### config.mk
export PLATFORM = asap7
export DESIGN_NAME = fb_arbiter
export DESIGN_NICKNAME = d
export VERILOG_FILES = /design/src/rtl/fb_pkg.sv /design/src/rtl/fb_arbiter.sv
export SDC_FILE = /design/constraint.sdc
export NUM_CORES = 1
export LEC_CHECK = 0
export ABC_AREA = 0
export BUFFER_PORTS_ARGS = -buffer_cell BUFx2_ASAP7_75t_R
export CAP_MARGIN = 15
export CORE_AREA = 1 1 9.8 10
export CORNER = WC
export DETAILED_ROUTE_END_ITERATION = 10
export DIE_AREA = 0 0 10.8 11
export SYNTH_ARGS = -nofsm -noshare
export SYNTH_HDL_FRONTEND = slang
export SYNTH_SLANG_ARGS = --single-unit
### constraint.sdc
# times in ps, capacitances in fF
create_clock -name clk -period 530 [get_ports clk]
set_input_delay 26.5 -clock clk [delete_from_list [all_inputs] [get_ports clk]]
set_output_delay 26.5 -clock clk [all_outputs]
set_load 1 [all_outputs]
### src/rtl/fb_pkg.sv
// Shared framebuffer constants and the arbiter grant type.
package fb_pkg;

    localparam int unsigned FB_H_ACTIVE = 640;
    localparam int unsigned FB_V_ACTIVE = 480;
    localparam int unsigned FB_WORDS    = FB_H_ACTIVE * FB_V_ACTIVE;
    localparam int unsigned FB_ADDR_W   = 19;
    localparam int unsigned FB_DATA_W   = 12;

    typedef enum logic [1:0] {
        GNT_NONE = 2'd0,
        GNT_SCAN = 2'd1,
        GNT_DRAW = 2'd2
    } grant_t;

endpackage

### src/rtl/fb_arbiter.sv
// Single-port framebuffer arbiter: display scan reads win, bounded so renderer draws are not starved.
// FB_TEAR_GUARD_EN restricts draws to vertical blanking.
module fb_arbiter
    import fb_pkg::*;
#(
    parameter int unsigned ADDR_W       = FB_ADDR_W,
    parameter int unsigned DATA_W       = FB_DATA_W,
    parameter int unsigned MAX_SCAN_RUN = 4
) (
    input  logic              clk,
    input  logic              reset,
    input  logic              vblank,
    input  logic              scan_req,
    input  logic [ADDR_W-1:0] scan_addr,
    output logic              scan_ack,
    output logic              scan_rvalid,
    output logic [DATA_W-1:0] scan_rdata,
    input  logic              draw_req,
    input  logic [ADDR_W-1:0] draw_addr,
    input  logic [DATA_W-1:0] draw_wdata,
    output logic              draw_ack,
    output logic              mem_en,
    output logic              mem_we,
    output logic [ADDR_W-1:0] mem_addr,
    output logic [DATA_W-1:0] mem_wdata,
    input  logic [DATA_W-1:0] mem_rdata
);

    localparam int unsigned       RUN_W   = 4;
    localparam logic [RUN_W-1:0]  RUN_MAX = RUN_W'(MAX_SCAN_RUN);

    logic [RUN_W-1:0]  scan_run_q,  scan_run_d;
    logic              mem_en_q,    mem_en_d;
    logic              mem_we_q,    mem_we_d;
    logic [ADDR_W-1:0] mem_addr_q,  mem_addr_d;
    logic [DATA_W-1:0] mem_wdata_q, mem_wdata_d;
    logic [1:0]        rvalid_q,    rvalid_d;

    grant_t gnt;
    logic   draw_ok;
    logic   force_draw;

`ifdef FB_TEAR_GUARD_EN
    assign draw_ok = vblank;
`else
    logic unused_vblank;
    assign unused_vblank = vblank;
    assign draw_ok       = 1'b1;
`endif

    // Scan wins unless its run limit is reached while a permitted draw waits.
    always_comb begin
        gnt        = GNT_NONE;
        force_draw = draw_req && draw_ok && (scan_run_q == RUN_MAX);
        if (!reset) begin
            if (scan_req && !force_draw) begin
                gnt = GNT_SCAN;
            end else if (draw_req && draw_ok) begin
                gnt = GNT_DRAW;
            end
        end
    end

    assign scan_ack = (gnt == GNT_SCAN);
    assign draw_ack = (gnt == GNT_DRAW);

    always_comb begin
        scan_run_d  = scan_run_q;
        mem_en_d    = 1'b0;
        mem_we_d    = 1'b0;
        mem_addr_d  = mem_addr_q;
        mem_wdata_d = mem_wdata_q;
        rvalid_d    = {rvalid_q[0], (gnt == GNT_SCAN)};
        case (gnt)
            GNT_SCAN: begin
                if (scan_run_q != RUN_MAX) begin
                    scan_run_d = scan_run_q + 1'b1;
                end
                mem_en_d   = 1'b1;
                mem_addr_d = scan_addr;
            end
            GNT_DRAW: begin
                scan_run_d  = '0;
                mem_en_d    = 1'b1;
                mem_we_d    = 1'b1;
                mem_addr_d  = draw_addr;
                mem_wdata_d = draw_wdata;
            end
            default: begin
                if (!scan_req) begin
                    scan_run_d = '0;
                end
            end
        endcase
    end

    always_ff @(posedge clk or posedge reset) begin
        if (reset) begin
            scan_run_q  <= '0;
            mem_en_q    <= 1'b0;
            mem_we_q    <= 1'b0;
            mem_addr_q  <= '0;
            mem_wdata_q <= '0;
            rvalid_q    <= '0;
        end else begin
            scan_run_q  <= scan_run_d;
            mem_en_q    <= mem_en_d;
            mem_we_q    <= mem_we_d;
            mem_addr_q  <= mem_addr_d;
            mem_wdata_q <= mem_wdata_d;
            rvalid_q    <= rvalid_d;
        end
    end

    assign mem_en      = mem_en_q;
    assign mem_we      = mem_we_q;
    assign mem_addr    = mem_addr_q;
    assign mem_wdata   = mem_wdata_q;
    assign scan_rvalid = rvalid_q[1];
    // RAM output register already provides the second cycle of latency.
    assign scan_rdata  = mem_rdata;

endmodule

==> results of run 1 <==
## cell families (layout without fill, tap and decap cells)
kind of cell	Yosys count	after routing
other	1	39
flip-flops	39	39
buffers and inverters	66	203
AND/OR/NAND/NOR	24	24
AO/OA/AOI/OAI	42	42
## worst paths after layout
path                                           start                       end  slack (ps)  cells past startpoint
max                        scan_run_q[2]$_DFFE_PP0P_                  scan_ack          54                      5
min                                    scan_addr[11]  mem_addr[11]$_DFFE_PP0P_           7                      3
max reg2reg                scan_run_q[0]$_DFFE_PP0P_  mem_addr[17]$_DFFE_PP0P_          64                      6
min reg2reg                    rvalid_q[0]$_DFF_PP0_     rvalid_q[1]$_DFF_PP0_          66                      1
max in group asynchronous                      reset   mem_addr[4]$_DFFE_PP0P_         349                      5
min in group asynchronous                      reset  mem_wdata[5]$_DFFE_PP0P_          18                      4
## power breakdown
part           leakage (nW)  switching [mW]  internal (mW)  total [mW]
clock network          10.7          0.0220         0.0148      0.0368
registers              92.0         0.00328         0.0678      0.0712
logic                   267          0.0239         0.0326      0.0567
total                   370          0.0491          0.115       0.165
## flip-flops by register name (all words and copies together) (netlist names)
register,count
mem_addr,19
mem_en,1
mem_wdata,12
mem_we,1
rvalid_q,2
scan_run_q,4
## final cells by class
| type | count | area share |
|---|---|---|
| tie cells | 39 | 0.0424 |
| repair buffers | 153 | 0.279 |
| flip-flops and latches | 39 | 0.368 |
| clock inverters | 1 | 0.00254 |
| clock buffers | 6 | 0.0141 |
| inverters | 43 | 0.0478 |
| well taps | 66 | 0.0478 |
| multi-input cells | 66 | 0.199 |
## worst min-delay path: cells and delay by family
kind | cells | cell delay [ps]
compound gates | 1 | 41
buf+inv | 2 | 51
## metal layers
layer  vias up  wire length (um)  global-route usage
M6           0                 0             0.00169
M2        1181               211               0.133
M5           6                47              0.0339
M1         880                 -                   -
M4          72                78              0.0322
M7           -                 0                   0
M3         166               284               0.127
## what timing repair did
action	4_1_cts	5_1_grt
hold buffers	57	4
hold endpoints to repair	45	4
endpoints found under the setup margin	0	0
resized for setup	0	0
## placed cells by master (no fill, tap or decap), types with 2 or more instances in the layout
master	n
TIEHIx1	39
OA21x2	13
NAND2x1	3
OR3x1	16
AO222x2	19
DFFASRHQNx1	39
AO21x1	4
INVx1	41
AOI21x1	2
BUFx2	157
## metrics by stage
stage | std cells | power, mW | area, sq um | worst slack (ps)
global placement | 345 | 0.121 | 35.1 | 98.8
detailed placement | 345 | 0.121 | 35.1 | 98.1
CTS | 409 | 0.166 | 39.9 | 48.7
floorplan | 210 | 0.103 | 28.1 | 175
global route | 413 | 0.172 | 40.2 | 29.6
finish | 413 | 0.165 | 40.2 | 54.0
==> impl_metrics.py, run 1 <==
metrics = {
    "synth": {
        "synthTopCellsByCount": "INVx1 (41), DFFASRHQNx1 (39), AO222x2 (19), BUFx2 (19), OR3x1 (16)",
        "ys_ff_latch": 39,
        "synth.most_common_cell": "INVx1",
        "yosys_warnings": 1,
        "synth_compound_area_frac": 0.221,
        "synthAdderAreaFrac": 0,
        "ys_seq_area_frac": 0.558,
        "syn-instance-count": 172,
        "syn_avg_cell_area_sq_um": 0.154,
        "async_reset_ff_frac": 1.00,
        "synth_area_sq_um": 26.5,
        "synth_comb_area_leader": "compound AO/OA/AOI/OAI gates",
        "synth_top_area_share": 0.558,
        "netlist-cell-type-count": 22,
        "synth_top_cell_by_area": "DFFASRHQNx1",
        "synth_xor_area_frac": 0,
        "synth_top_cells_by_area": "DFFASRHQNx1 (56%), AO222x2 (13%), INVx1 (6.8%)",
        "synth-simple-area-share": 0.0804,
        "synthFlopType": "DFFASRHQNx1",
    },
    "pwr": {
        "ir_drop_mv": 1.24,
        "p_per_area_nw_per_um2": 4090,
        "power.leakage_nw": 370,
    },
    "clock_network": {
        "cts_tree": "built",
        "clk_latency_ps": 77,
        "cts-root-buf": "BUFx2",
        "htreeDepth": 2,
        "clk_pin_slew_worst_paths_ps": 56,
        "clkSinkCount": 39,
        "cts_buffers": 5,
        "postCtsSetupRepairBufs": 0,
        "clock_path_buffers": 2,
    },
    "timing": {
        "fmax_mhz": 2100,
        "skew_ps": 6.88,
        "fin_crit_sh": 0.898,
        "setup_violations": 0,
        "relSlewSlack": 0.338,
        "hold_violations": 0,
        "final.min_clock_period_ps": 476,
        "rsz0062_at_grt": "no",
        "tightest_slew_ps": 212,
        "holdWs_ps": 6.54,
        "setup_tns_ps": 0,
        "slew_viol_final": 0,
    },
    "final_layout": {
        "final_net_count": 414,
        "fillCellCount": 445,
        "drive_gt1_frac": 0.571,
        "num_antenna_cells": 0,
        "area_growth_pct": 51.9,
        "finalCoreUtilization": 0.516,
        "regArea_sq_um": 14.8,
        "multiInputGateArea_sq_um": 7.99,
    },
    "floorplanning": {
        "die_h_um": 11,
        "design.die.area_sq_um": 119,
        "fp.dieW_um": 10.8,
        "initial_core_util": 0.340,
        "rows": 33,
        "io_pins": 115,
        "core_sq_um": 77.9,
    },
    "critical_path": {
        "path_class": "register to primary output",
        "cp_top_family": "buffers and inverters",
        "worstPathArrival_ps": 450,
        "worstPathMaxFanout": 22,
        "cp_common_cell": "BUFx2",
        "crit_chain": "INVx2, AND4x2, AOI211x1, BUFx2, BUFx2",
        "critPathBufInv": 3,
        "crit_path_top_delay_cell": "DFFASRHQNx1",
        "slowest_delay_ps": 124,
        "start_kind": "register",
        "required_ps": 503,
        "end_kind": "primary output",
    },
    "route": {
        "ant_nets": 0,
        "drt_wl_total_um": 623,
        "drc": 0,
        "first_pass_iters": 3,
        "avgRoutedWirePerCell_um": 1.51,
        "vias": 2305,
        "via_per_inst": 5.58,
        "drt_iter0_drc": 46,
    },
    "placed_design": {
        "post-dp-hpwl_um": 429,
        "gp_congestion": 0.506,
        "numPortBuffers": 89,
    },
    "outcome": {
        "status": "completed",
    },
    "global_route": {
        "grtUsageTotal": 0.0662,
        "grt_max_degree": 31,
        "grt_first_pass_wirelength_um": 1010,
        "grt_pass1_vias": 2294,
        "grt_overflow": 0,
    },
    "run": {
        "drv_cap": 0,
    },
    "min_path": {
        "hold_class": "input pin to register",
    },
}
Note: power is estimated with default switching activity, not from simulation.
==> run 2, diff against run 1 <==
- CORE_AREA: 1 1 9.8 10 -> 1 1 8.5 8.7
- DIE_AREA: 0 0 10.8 11 -> 0 0 9.5 9.7
- PLACE_DENSITY: unset -> 0.84
==> run 2 against run 1 <==
Sequential cell count unchanged. Non-clock buffer count decreased by 11. Via count about the same. Clock skew decreased by 1.8 ps.
==> impl_metrics.py, run 2 (synthesized netlist as in run 1, its figures left out) <==
metrics = {
    "route": {
        "ant_nets": 0,
        "m4_length_um": 66,
        "avgRoutedWirePerCell_um": 1.64,
        "drt_iter0_drc": 38,
        "drt_wl_total_um": 643,
        "drc": 0,
        "drt-m2-wl_um": 183,
        "via_per_inst": 5.87,
        "vias": 2306,
        "wl_m3_um": 322,
        "first_pass_iters": 4,
    },
    "critical_path": {
        "r2r_cells": 6,
        "reg2reg_slack_ps": 86,
        "worstPathArrival_ps": 459,
        "timing.critical_path.from": "scan_run_q[0]$_DFFE_PP0P_",
        "required_ps": 503,
        "worstReg2RegEnd": "mem_addr[11]$_DFFE_PP0P_",
        "worstPathMaxFanout": 17,
        "reg2reg_from": "scan_run_q[0]$_DFFE_PP0P_",
        "endpoint": "draw_ack",
        "end_kind": "primary output",
        "path_class": "register to primary output",
        "start_kind": "register",
    },
    "clock_network": {
        "clk_latency_ps": 75,
        "clk_pin_slew_worst_paths_ps": 54,
        "clock_path_buffers": 2,
        "cts_tree": "built",
        "clkSinkCount": 39,
        "postCtsSetupRepairBufs": 0,
        "post_cts_resized": 0,
        "htreeDepth": 2,
        "cts_hold_buffers": 42,
        "cts-root-buf": "BUFx2",
        "cts_buffers": 5,
    },
    "run": {
        "drv_cap": 0,
    },
    "floorplanning": {
        "rows": 28,
        "die_h_um": 9.70,
        "fp.dieW_um": 9.50,
        "io_pins": 115,
        "design.die.area_sq_um": 92.2,
        "core_sq_um": 56.3,
        "initial_core_util": 0.470,
    },
    "timing": {
        "setup_tns_ps": 0,
        "tightest_slew_ps": 197,
        "setup_violations": 0,
        "rsz0062_at_grt": "no",
        "hold_violations": 0,
        "fin_crit_sh": 0.916,
        "skew_ps": 5.09,
        "relSlewSlack": 0.383,
        "slew_viol_final": 0,
        "final.min_clock_period_ps": 485,
        "fmax_mhz": 2060,
    },
    "placed_design": {
        "numPortBuffers": 89,
        "gp_congestion": 0.516,
        "post-dp-hpwl_um": 461,
    },
    "global_route": {
        "grt_max_degree": 29,
        "grt_pass1_vias": 2319,
        "grt_first_pass_wirelength_um": 1020,
        "grtUsageTotal": 0.0855,
        "grt_overflow": 0,
    },
    "outcome": {
        "status": "completed",
    },
    "final_layout": {
        "final_cell_mix": "BUFx2 (149), INVx1 (41), DFFASRHQNx1 (39), TIEHIx1 (39), AO222x2 (19)",
        "area_growth_pct": 47.7,
        "final_common_cell": "BUFx2",
        "final_net_count": 403,
        "fillCellCount": 283,
        "drive_gt1_frac": 0.558,
        "largest_reg_flops": 19,
        "num_antenna_cells": 0,
    },
    "pwr": {
        "p_per_area_nw_per_um2": 4220,
        "p_seq_frac": 0.433,
        "power.total_mw": 0.165,
        "clockPowerShare": 0.226,
        "p_int_mw": 0.116,
        "ir_drop_mv": 1.32,
        "p_sw_frac": 0.294,
        "combPwrFrac": 0.340,
        "power_switching_mw": 0.0485,
        "power.leakage_nw": 357,
    },
    "min_path": {
        "hold_class": "input pin to register",
    },
}
run 2: cell type report:
type / count / area, sq um / area share
clock buffer: 8 / 0.714 / 0.0183
inverter: 43 / 1.92 / 0.0492
multi-input combinational: 66 / 7.99 / 0.204
sequential: 39 / 14.8 / 0.378
tap: 56 / 1.63 / 0.0418
tie: 39 / 1.71 / 0.0436
timing repair buffer: 142 / 10.4 / 0.265
run 2: power by group through the flow:
stage / sequential, mW / clock (mW) / combinational, mW
2_1_floorplan: 0.0726 / 0 / 0.0309
3_3_place_gp: 0.0728 / 0 / 0.0473
3_5_place_dp: 0.0731 / 0 / 0.0478
4_1_cts: 0.0714 / 0.0382 / 0.0552
5_1_grt: 0.0719 / 0.0400 / 0.0592
6_report: 0.0715 / 0.0373 / 0.0561
run 2: stage by stage:
step	hold slack, ps	worst slack [ps]	instances	util	cell area (sq um)
finish	3.35	44.6	393	0.694	39.1
global route	-0.0607	23.5	393	0.694	39.1
CTS	1.20	41.2	387	0.686	38.7
detailed placement	53.0	122	337	0.619	34.9
global placement	53.0	125	337	0.619	34.9
floorplan	27.1	175	210	-	28.1
run 2: how the worst min path moves through the flow:
stage	end	cells past startpoint	startpoint	slack, ps
floorplan	scan_run_q[1]$_DFFE_PP0P_	1	scan_req	27
global placement	scan_rdata[4]	0	mem_rdata[4]	53
detailed placement	scan_rdata[4]	0	mem_rdata[4]	53
CTS	mem_wdata[7]$_DFFE_PP0P_	3	draw_wdata[7]	1
global route	mem_wdata[6]$_DFFE_PP0P_	3	draw_wdata[6]	-0.06
finish	mem_wdata[6]$_DFFE_PP0P_	3	draw_wdata[6]	3
run 2: critical path, stage by stage, from the launching register on:
cell and delay (ps):
DFFASRHQNx1 124, NAND2x1 38, OA31x2 73, NOR2x1 34, BUFx2 66, BUFx2 47
run 2: per-layer routing:
metal / GRT usage / vias up / share of wire
M7: 0 / - / 0
M6: 0.00291 / 0 / 0
M5: 0.0597 / 8 / 0.11
M4: 0.0266 / 94 / 0.10
M3: 0.169 / 161 / 0.50
M2: 0.164 / 1184 / 0.28
M1: - / 859 / -
